===== config.mk =====
export PLATFORM = ihp-sg13g2
export DESIGN_NAME = shake_padder_flat
export DESIGN_NICKNAME = d
export VERILOG_FILES = /design/src/rtl/shake_padder_if.sv /design/src/rtl/shake_padder.sv /design/src/flat_wrapper.sv
export SDC_FILE = /design/constraint.sdc
export NUM_CORES = 1
export LEC_CHECK = 0
export BUFFER_PORTS_ARGS = -buffer_cell sg13g2_buf_2
export CAP_MARGIN = 5
export CORE_MARGIN = 20
export CORE_UTILIZATION = 38
export DETAILED_ROUTE_END_ITERATION = 12
export PLACE_DENSITY = 0.85
export SYNTH_ARGS = -nofsm -noshare
export SYNTH_HDL_FRONTEND = slang
export SYNTH_SLANG_ARGS = --single-unit
export TNS_END_PERCENT = 50

===== constraint.sdc =====
create_clock -name clk -period 2.2 [get_ports clk]
set_input_delay 0.22 -clock clk [delete_from_list [all_inputs] [get_ports clk]]
set_output_delay 0.22 -clock clk [all_outputs]
set_load 0.05 [all_outputs]

===== src/rtl/shake_padder_if.sv =====
// Stream bundle between the message source and the SHAKE padder, plus the padded-block
// output toward the absorb stage. The master side feeds messages; the slave side is the padder.
interface shake_padder_if #(
  parameter int unsigned W = 64
);
  localparam int unsigned BytesW = $clog2(W / 8) + 1;

  logic              in_valid;
  logic              in_ready;
  logic [W-1:0]      in_data;
  logic              in_last;
  logic [BytesW-1:0] in_bytes;

  logic              out_valid;
  logic              out_ready;
  logic [W-1:0]      out_data;
  logic              out_block_last;
  logic              out_msg_last;

  modport master (
    output in_valid, in_data, in_last, in_bytes, out_ready,
    input  in_ready, out_valid, out_data, out_block_last, out_msg_last
  );

  modport slave (
    input  in_valid, in_data, in_last, in_bytes, out_ready,
    output in_ready, out_valid, out_data, out_block_last, out_msg_last
  );
endinterface


===== src/rtl/shake_padder.sv =====
// SHAKE pad10*1 front end: passes message words through and appends domain/pad words so the
// output is a whole number of rate blocks. SHAKE_PADDER_BYTE_MASK_EN zeroes unused final bytes.
module shake_padder #(
  parameter int unsigned W          = 64,
  parameter int unsigned RATE_WORDS = 17,
  parameter logic [7:0]  DOMAIN     = 8'h1F
) (
  input logic            clk,
  input logic            rst_n,
  shake_padder_if.slave  bus
);
  localparam int unsigned Nb     = W / 8;
  localparam int unsigned BytesW = $clog2(Nb) + 1;
  localparam int unsigned IdxW   = $clog2(RATE_WORDS);
  localparam logic [IdxW-1:0]   IdxEnd    = IdxW'(RATE_WORDS - 1);
  localparam logic [BytesW-1:0] BytesFull = BytesW'(Nb);

  typedef enum logic [1:0] {StMsg, StPadFirst, StZeroFill} state_e;

  state_e            state_q, state_d;
  logic [IdxW-1:0]   idx_q, idx_d;
  logic              run_q;

  logic              at_end;
  logic              short_last;
  logic              fire;
  logic [BytesW-1:0] bytes_eff;
  logic [W-1:0]      final_word;

  logic              in_ready;
  logic              out_valid;
  logic [W-1:0]      out_data;
  logic              out_block_last;
  logic              out_msg_last;

  assign at_end     = (idx_q == IdxEnd);
  assign bytes_eff  = (bus.in_bytes > BytesFull) ? BytesFull : bus.in_bytes;
  assign short_last = bus.in_last && (bytes_eff != BytesFull);
  assign fire       = out_valid && bus.out_ready;

  // Final short word: domain byte ORed in at the first unused byte position.
  always_comb begin
    final_word = bus.in_data;
    for (int unsigned i = 0; i < Nb; i++) begin
`ifdef SHAKE_PADDER_BYTE_MASK_EN
      if (BytesW'(i) >= bytes_eff) final_word[8*i +: 8] = 8'h00;
`endif
      if (BytesW'(i) == bytes_eff) final_word[8*i +: 8] = final_word[8*i +: 8] | DOMAIN;
    end
  end

  // run_q keeps all outputs quiet until the first clock edge after reset release.
  always_ff @(posedge clk or negedge rst_n) begin
    if (!rst_n) begin
      state_q <= StMsg;
      idx_q   <= '0;
      run_q   <= 1'b0;
    end else begin
      state_q <= state_d;
      idx_q   <= idx_d;
      run_q   <= 1'b1;
    end
  end

  always_comb begin
    state_d = state_q;
    idx_d   = idx_q;
    if (fire) begin
      idx_d = at_end ? '0 : idx_q + 1'b1;
      unique case (state_q)
        StMsg: begin
          if (bus.in_last) begin
            if (!short_last)  state_d = StPadFirst;
            else if (!at_end) state_d = StZeroFill;
          end
        end
        StPadFirst: state_d = at_end ? StMsg : StZeroFill;
        StZeroFill: if (at_end) state_d = StMsg;
        default:    state_d = StMsg;
      endcase
    end
  end

  always_comb begin
    in_ready       = 1'b0;
    out_valid      = 1'b0;
    out_data       = '0;
    out_block_last = 1'b0;
    out_msg_last   = 1'b0;
    if (run_q) begin
      out_block_last = at_end;
      unique case (state_q)
        StMsg: begin
          in_ready  = bus.out_ready;
          out_valid = bus.in_valid;
          out_data  = bus.in_data;
          if (short_last) begin
            out_data = final_word;
            if (at_end) begin
              out_data[W-1 -: 8] = out_data[W-1 -: 8] | 8'h80;
              out_msg_last       = 1'b1;
            end
          end
        end
        StPadFirst: begin
          out_valid     = 1'b1;
          out_data[7:0] = DOMAIN;
          if (at_end) begin
            out_data[W-1 -: 8] = out_data[W-1 -: 8] | 8'h80;
            out_msg_last       = 1'b1;
          end
        end
        StZeroFill: begin
          out_valid = 1'b1;
          if (at_end) begin
            out_data[W-1 -: 8] = 8'h80;
            out_msg_last       = 1'b1;
          end
        end
        default: ;
      endcase
    end
  end

  assign bus.in_ready       = in_ready;
  assign bus.out_valid      = out_valid;
  assign bus.out_data       = out_data;
  assign bus.out_block_last = out_block_last;
  assign bus.out_msg_last   = out_msg_last;
endmodule


===== src/flat_wrapper.sv =====
// flat-port wrapper written by rule: the top's interface ports become plain ports
module shake_padder_flat 
#(
  parameter int unsigned W          = 64,
  parameter int unsigned RATE_WORDS = 17,
  parameter logic [7:0]  DOMAIN     = 8'h1F
)
  (clk, rst_n, bus_in_valid, bus_in_data, bus_in_last, bus_in_bytes, bus_out_ready, bus_in_ready, bus_out_valid, bus_out_data, bus_out_block_last, bus_out_msg_last);
  shake_padder_if #(.W(W)) bus_i ();
  input logic clk;
  input logic rst_n;
  input wire logic [$bits(bus_i.in_valid)-1:0] bus_in_valid;
  input wire logic [$bits(bus_i.in_data)-1:0] bus_in_data;
  input wire logic [$bits(bus_i.in_last)-1:0] bus_in_last;
  input wire logic [$bits(bus_i.in_bytes)-1:0] bus_in_bytes;
  input wire logic [$bits(bus_i.out_ready)-1:0] bus_out_ready;
  output wire logic [$bits(bus_i.in_ready)-1:0] bus_in_ready;
  output wire logic [$bits(bus_i.out_valid)-1:0] bus_out_valid;
  output wire logic [$bits(bus_i.out_data)-1:0] bus_out_data;
  output wire logic [$bits(bus_i.out_block_last)-1:0] bus_out_block_last;
  output wire logic [$bits(bus_i.out_msg_last)-1:0] bus_out_msg_last;
  assign bus_i.in_valid = bus_in_valid;
  assign bus_i.in_data = bus_in_data;
  assign bus_i.in_last = bus_in_last;
  assign bus_i.in_bytes = bus_in_bytes;
  assign bus_i.out_ready = bus_out_ready;
  assign bus_in_ready = bus_i.in_ready;
  assign bus_out_valid = bus_i.out_valid;
  assign bus_out_data = bus_i.out_data;
  assign bus_out_block_last = bus_i.out_block_last;
  assign bus_out_msg_last = bus_i.out_msg_last;
  shake_padder #(.W(W), .RATE_WORDS(RATE_WORDS), .DOMAIN(DOMAIN)) u_core (.clk(clk), .rst_n(rst_n), .bus(bus_i));
endmodule

* Word level (Yosys, flattened, before mapping)
Index checks and enable logic that the tools add are counted.
Storage, ports and cells: register bits 8, bits in latches 0, RAM bits 0, bits in read-only memories 0, bits of input ports 73, output and inout bits 68, word-level logic and storage cells 57, memories 0
Cells by class: add/subtract/negate cells 1, $mul 0, divide/modulo/power cells 0, $lt $le $gt $ge 1, equal/unequal tests 14, shifts and indexed selects 0, muxes and demuxes 32, bitwise gates (word level) 0, reductions and logical operators 6
Operator list (count):
- $mux W64 | 2
- $mux W48 | 1
- $mux W5 | 9
- $pmux W8 S2 | 2
- $eq A3 B4 Y1 const A | 4
- $mux W8 | 2
- $mux W2 | 5
- $eq A2 B4 Y1 const A | 2
- $mux W1 | 7
- $pmux W2 S3 | 1
- $add A5 B1 Y5 const B | 1
- $eq A5 B5 Y1 const B | 1
- $eq A1 B4 Y1 const A | 1
- $gt A4 B4 Y1 const B | 1
- $logic_not A4 Y1 | 1
- $mux W4 | 1
- $ne A4 B4 Y1 const B | 1
- $pmux W1 S2 | 2
- $reduce_and A4 Y1 | 1
- $ne A3 B3 Y1 const B | 1
- $eq A2 B1 Y1 const B | 1
- $eq A2 B2 Y1 const B | 1
- $logic_and A1 B1 Y1 | 2
- $logic_not A2 Y1 | 1
- other kinds (3) | 3

* Logic depth before layout (Yosys ltp)
Gate-level depths: netlist of run 1.
word-level depth 8, depth in mapped cells 5, mapped depth without buffers 4

* Worst setup path after synthesis of run 1
Ideal clock, no wire load.
kind flip-flop to output port, from reg u_core.idx_q[3], to out bus_out_msg_last, arrival 1.038 ns, required time 1.980 ns, path slack 0.942 ns, cell stages (with the launch flop) 5, buffers on the path 0, cells stage by stage dfrbpq_1 -> nand2b_1 -> nor4_2 -> and2_1 -> and3_1
On the way: word-level cells in the longest chain between the ends 5
RTL lines:
- start, declared | RTL line shake_padder.sv:21 | logic [IdxW-1:0] idx_q, idx_d;
- start signal, assigned | RTL line shake_padder.sv:60 | idx_q <= idx_d;
- $eq A5 B5 Y1 * | RTL line shake_padder.sv:36 | assign at_end = (idx_q == IdxEnd);
- $mux W1 * | RTL line shake_padder.sv:99, shake_padder.sv:108, shake_padder.sv:115
- $mux W1 | RTL line shake_padder.sv:97 | if (short_last) begin
- $pmux W1 S2 * | RTL line shake_padder.sv:92 | unique case (state_q)
- $mux W1 * | RTL line shake_padder.sv:90 | if (run_q) begin
- end, declared | RTL line flat_wrapper.sv:21 | output wire logic [$bits(bus_i.out_msg_last)-1:0] bus_out_msg_last;
Every way passes the cells marked *; elsewhere a longest branch is shown, timed or not.

* Worst setup path after layout of run 1
from reg u_core.state_q[1], to out bus_out_data[36]
On the way: word-level cells in the longest chain between the ends 3
RTL lines:
- start, declared | RTL line shake_padder.sv:20 | state_e state_q, state_d;
- start signal, assigned | RTL line shake_padder.sv:55 | state_q <= StMsg;
- start signal, assigned | RTL line shake_padder.sv:59 | state_q <= state_d;
- $logic_not A2 Y1 | RTL line shake_padder.sv:92
- $mux W48 | RTL line shake_padder.sv:92
- $mux W64 | RTL line shake_padder.sv:90
- end, declared | RTL line flat_wrapper.sv:19 | output wire logic [$bits(bus_i.out_data)-1:0] bus_out_data;
Every way passes these cells.

==> results.ini, run 1 <==
[run_status]
status=finished clean

[job]
maxCapViolations=0

[global_routing]
grt_pass1_wl_microns=11800
grt_pass1_vias=1504
grt-ovfl-total=0
grt_max_degree=9
antenna_found_initial=0
gr-usage-all-layers=0.0922

[logic_synthesis]
yosysMostFrequentCell=inv_1
netlist_instances=174
avgSynthCellArea_sq_um=10.4
yosysTopAreaCellShare=0.217
synth_top_area_cell=dfrbpq_1
synth_area_sq_um=1810
synth_area_leaders=dfrbpq_1 22%, o21ai_1 19%, inv_1 13%
synth_flop_cell=dfrbpq_1
synth_cell_types=29
yosys_warnings=1
synth_seq_cells=8
yosys-top-cells-count=43 x inv_1, 37 x o21ai_1, 25 x and2_1, 8 x a21oi_1, 8 x dfrbpq_1
syn_nets=247
ys_seq_area_frac=0.217

[clock_tree]
root_buffer=buf_2
clk_path_buf_depth=2
ctsResizeCount=0
path_clk_slew_ns=0.05
cts_tree=built
cts_buffers=3
ctsHoldBuffers=0
clk_latency_ns=0.15
cts.sinks=8
cts_max_level=1
cts_setup_buffers=0

[finish]
area_delta_synth_final_pct=72.4
fin_area_sq_um=3120
final_nets=395
drive_above_1_share=0.459
antenna_cells=0

[routing]
dr.pass1.iters=4
wl_per_cell_microns=25.5
drc_errors=0
wl_metal3_microns=3330
ant_nets=0
wl_metal4_microns=418
topRoutingLayerUsed=Metal4
via_per_inst=5.08
vias=1625
wl_microns=8160
wl_metal2_microns=4400
drt-initial-drc-count=81

[timing]
slew_headroom=0.833
hold_slack_ns=0.251
finalHoldViolCount=0
skew_ns=0.00746
final-setup-viol-count=0
drv_slew=0
period_minus_slack_ns=1.66
tightest_slew_ns=0.418
rsz0062_at_grt=no
period_share=0.754
fanout_violations=0
max_freq_mhz=603
fin_setup_tns_ns=0

[pwr]
peakVddDrop_mv=3.14
power_density_nw_per_um2=358
leakage_nw=103

[worst_setup_path]
startpoint=u_core.state_q[1]$_DFFE_PN0P_
critPathMaxFanout=8
critPathBufInv=5
crit_arrival_ns=1.44
rr_endpoint=u_core.idx_q[4]$_DFFE_PN0P_
cp.depth=8
cp_top_family=buffers and inverters
critPathMaxStageDelay_ns=0.23
critPathSlowestCell=dfrbpq_1
crit_type=flip-flop to primary output
r2r_start=u_core.state_q[0]$_DFFE_PN0P_
start_kind=flip-flop
ff2ff_setup_slack_ns=1.01
crit_path_end_kind=primary output
critPathMostFrequentCell=buf_1
endpoint=bus_out_data[36]
r2r_cells=5
cp.required_ns=1.98
path_cells=nand2b_2 > nor2_2 > buf_1 > buf_1 > buf_1 > o21ai_1 > inv_1 > buf_2

[floorplan]
core_sq_um=4410
die_x_microns=109
dieHeight_microns=109
taps=0
initial_core_util=0.410
io_pins=141
design.die.area_sq_um=11900
rows=17

[placement]
port_buffers=140
dp_hpwl_microns=7300
gp_routability_congestion=0.669
placed_cell_area_sq_um=3090

[worst_hold_path]
hp-class=primary input to flip-flop

state kept, by name (all words and copies together) (netlist names):
name            cells
u_core.idx_q        5
u_core.run_q        1
u_core.state_q      2
kinds of logic (layout without fill, tap and decap cells):
group / Yosys count / after routing / share of synthesized area
buffers and inverters: 50 / 196 / 0.167
multiplexers: 1 / 1 / 0.0100
other: 1 / 1 / 0.00401
XOR/XNOR: 4 / 4 / 0.0321
AND/OR/NAND/NOR: 63 / 63 / 0.332
flip-flops: 8 / 8 / 0.217
AO/OA/AOI/OAI: 47 / 47 / 0.239
metrics by stage:
| step | power, mW | setup WS (ns) | util | cells |
|---|---|---|---|---|
| after floorplan | 0.822 | 0.942 | - | 174 |
| after global placement | 1.04 | 0.774 | 0.701 | 317 |
| after detailed placement | 1.06 | 0.707 | 0.701 | 317 |
| after CTS | 1.12 | 0.525 | 0.707 | 320 |
| after global routing | 1.17 | 0.380 | 0.707 | 320 |
| final | 1.12 | 0.541 | 0.707 | 320 |
layer usage:
layer   global-route usage  up-vias
Metal3               0.131       50
Metal2               0.254      730
Metal1                   -      845
Metal4                   0        0
Metal5                   0        -
where the power goes:
group	internal, mW	switching [mW]
sequential	0.272	0.0538
combinational	0.241	0.493
clock	0.0269	0.0300
total	0.539	0.577
tightest hold or removal path, cell delays in order:
cell,delay [ns]
buf_2,0.07
nand4_1,0.04
o21ai_1,0.04
worst min-delay path by stage:
| stage | end | depth (start not counted) | slack [ns] | startpoint |
|---|---|---|---|---|
| 6_report | u_core.state_q[0]$_DFFE_PN0P_ | 3 | 0.25 | bus_in_last |
| 5_1_grt | u_core.state_q[0]$_DFFE_PN0P_ | 3 | 0.26 | bus_in_last |
| 4_1_cts | u_core.state_q[0]$_DFFE_PN0P_ | 3 | 0.25 | bus_in_last |
| 3_5_place_dp | u_core.idx_q[3]$_DFFE_PN0P_ | 1 | 0.29 | u_core.idx_q[3]$_DFFE_PN0P_ |
| 3_3_place_gp | u_core.idx_q[3]$_DFFE_PN0P_ | 1 | 0.29 | u_core.idx_q[3]$_DFFE_PN0P_ |
| 2_1_floorplan | u_core.idx_q[3]$_DFFE_PN0P_ | 1 | 0.28 | u_core.idx_q[3]$_DFFE_PN0P_ |
final cells by class:
cell class	count	area [sq um]
Timing Repair Buffer	150	1350
Fill cell	246	1290
Multi-Input combinational cell	115	1110
Sequential cell	8	392
Inverter	43	234
Clock buffer	3	27.2
Tie cell	1	7.26
layout by cell type (no fill, tap or decap):
master and instances:
a21o_1 1, a21oi_1 8, a22oi_1 1, and2_1 25
and3_1 2, and4_1 1, buf_1 9, buf_2 143
buf_4 1, dfrbpq_1 8, inv_1 43, mux2_1 1
nand2_1 5, nand2b_1 4, nand2b_2 1, nand3_1 3
nand3b_1 2, nand4_1 2, nor2_1 6, nor2_2 1
nor2b_1 1, nor3_1 6, nor4_1 1, nor4_2 1
o21ai_1 37, or2_1 1, or3_1 1, tiehi 1
xnor2_1 4
No activity file was read; power rests on OpenSTA's default activity.
==> run 2: changes to the inputs <==
--- a/config.mk
+++ b/config.mk
@@ -8,9 +8,9 @@
 export BUFFER_PORTS_ARGS = -buffer_cell sg13g2_buf_2
 export CAP_MARGIN = 5
 export CORE_MARGIN = 20
-export CORE_UTILIZATION = 38
+export CORE_UTILIZATION = 32
 export DETAILED_ROUTE_END_ITERATION = 12
-export PLACE_DENSITY = 0.85
+export PLACE_DENSITY = 0.76
 export SYNTH_ARGS = -nofsm -noshare
 export SYNTH_HDL_FRONTEND = slang
 export SYNTH_SLANG_ARGS = --single-unit
==> constraint.sdc (replaced) <==
create_clock -name clk -period 1.4 [get_ports clk]
set_input_delay 0.14 -clock clk [delete_from_list [all_inputs] [get_ports clk]]
set_output_delay 0.14 -clock clk [all_outputs]
set_load 0.05 [all_outputs]
==> results.ini, run 2 (synthesis results as in run 1) <==
[run_status]
status=finished clean

[finish]
antenna_cells=0
largestRegisters=u_core.idx_q (5), u_core.state_q (2), u_core.run_q (1)
drive_above_1_share=0.461
final_common_cell=buf_2
final_nets=398
largest_register_ffs=5
fillers=339
final_cell_mix=143 x buf_2, 43 x inv_1, 37 x o21ai_1
area_delta_synth_final_pct=74.4
top_register=u_core.idx_q

[placement]
gp_routability_congestion=0.562
dp_hpwl_microns=7040
port_buffers=140

[global_routing]
grt_max_degree=9
gr-usage-all-layers=0.0773
antenna_found_initial=0
grt-ovfl-total=0
grt_pass1_wl_microns=10900
grt_pass1_vias=1495

[timing]
hold_slack_ns=0.161
final-setup-viol-count=0
finalHoldViolCount=0
rsz0062_at_grt=no
skew_ns=0.00375
max_freq_mhz=770
tightest_slew_ns=0.360
fanout_violations=0
period_minus_slack_ns=1.30
period_share=0.928
drv_slew=0
slew_headroom=0.856
fin_setup_tns_ns=0

[clock_tree]
cts.sinks=8
ctsHoldBuffers=0
clk_path_buf_depth=2
cts_max_level=1
cts_buffers=3
path_clk_slew_ns=0.04
cts_tree=built
root_buffer=buf_4
clk_latency_ns=0.16

[routing]
wl_per_cell_microns=24.0
drt-initial-drc-count=90
wl_microns=7750
dr.pass1.iters=4
drc_errors=0
via_per_inst=4.70
vias=1519
ant_nets=0

[worst_setup_path]
rr_endpoint=u_core.state_q[0]$_DFFE_PN0P_
critPathSlowestCell=dfrbpq_1
r2r_start=u_core.state_q[0]$_DFFE_PN0P_
r2r_cells=5
start_kind=flip-flop
cp.required_ns=1.26
critPathMostFrequentCell=buf_2
crit_arrival_ns=1.16
critPathMaxStageDelay_ns=0.22
critPathMaxFanout=8
ff2ff_setup_slack_ns=0.31
crit_type=flip-flop to primary output
path_cells=nand2b_2 > nor2_2 > buf_2 > buf_1 > buf_2 > o21ai_1 > inv_1 > buf_2
crit_path_end_kind=primary output

[worst_hold_path]
hp-class=primary input to flip-flop
hold_path_depth=3
hp-start=bus_in_last
holdPathEnd=u_core.state_q[0]$_DFFE_PN0P_

[floorplan]
initial_core_util=0.336
core_sq_um=5380
design.die.area_sq_um=13300
die_x_microns=115
io_pins=141
taps=0
dieHeight_microns=115
rows=19

[pwr]
leakage_nw=157
power_density_nw_per_um2=566
peakVddDrop_mv=10.8

[job]
maxCapViolations=0

[run 2: cell types whose count changed in the layout (fill, tap and decap cells not counted)]
cell,before,now
buf_1,9,10
buf_4,1,3
[run 2: worst max path at each step]
stage                                   from  depth (start not counted)  slack, ns               end
3_5_place_dp   u_core.state_q[1]$_DFFE_PN0P_                          8       0.17  bus_out_data[19]
3_3_place_gp   u_core.state_q[1]$_DFFE_PN0P_                          7       0.23  bus_out_data[54]
2_1_floorplan    u_core.idx_q[3]$_DFFE_PN0P_                          4       0.22  bus_out_msg_last
5_1_grt        u_core.state_q[1]$_DFFE_PN0P_                          7      0.005  bus_out_data[44]
4_1_cts        u_core.state_q[1]$_DFFE_PN0P_                          8       0.06  bus_out_data[19]
6_report       u_core.state_q[1]$_DFFE_PN0P_                          8       0.10  bus_out_data[19]
[run 2: per-layer routing]
| metal | vias to the layer above | wire [microns] | global-route usage |
|---|---|---|---|
| Metal1 | 856 | - | - |
| Metal2 | 640 | 4560 | 0.218 |
| Metal3 | 23 | 3100 | 0.106 |
| Metal4 | 0 | 92 | 0 |
| Metal5 | - | 0 | 0 |
[run 2: report_power, final]
part | switching [mW] | internal [mW]
sequential | 0.0795 | 0.428
combinational | 0.766 | 0.384
clock | 0.0490 | 0.0782
[run 2: final cells by class]
cell class / count / area (sq um) / share of cell area
Timing Repair Buffer: 153 / 1370 / 0.434
Multi-Input combinational cell: 115 / 1110 / 0.351
Sequential cell: 8 / 392 / 0.124
Inverter: 43 / 234 / 0.0742
Clock buffer: 3 / 43.5 / 0.0138
Tie cell: 1 / 7.26 / 0.00230
[run 2: timing repair]
action,CTS,global route
setup buffers,1,0
resized for setup,0,2
pin swaps,0,0
setup endpoints to repair,1,11
hold endpoints to repair,0,0
[run 2: critical path, delay by kind of cell, from the launching register on]
kind | cells | cell delay, ns
AO/OA/AOI/OAI | 1 | 0.07
AND/OR/NAND/NOR | 2 | 0.20
flip-flops | 1 | 0.22
buffers and inverters | 5 | 0.51
[run 2: per-stage QoR]
stage          utilization  worst slack [ns]  instances  power, mW  cell area [sq um]
3_5_place_dp         0.577             0.165        319       1.66               3100
2_1_floorplan            -             0.222        174       1.29               1810
4_1_cts              0.586            0.0566        323       1.79               3150
5_1_grt              0.587           0.00482        323       1.89               3160
6_report             0.587             0.101        323       1.79               3160
3_3_place_gp         0.575             0.228        318       1.64               3090
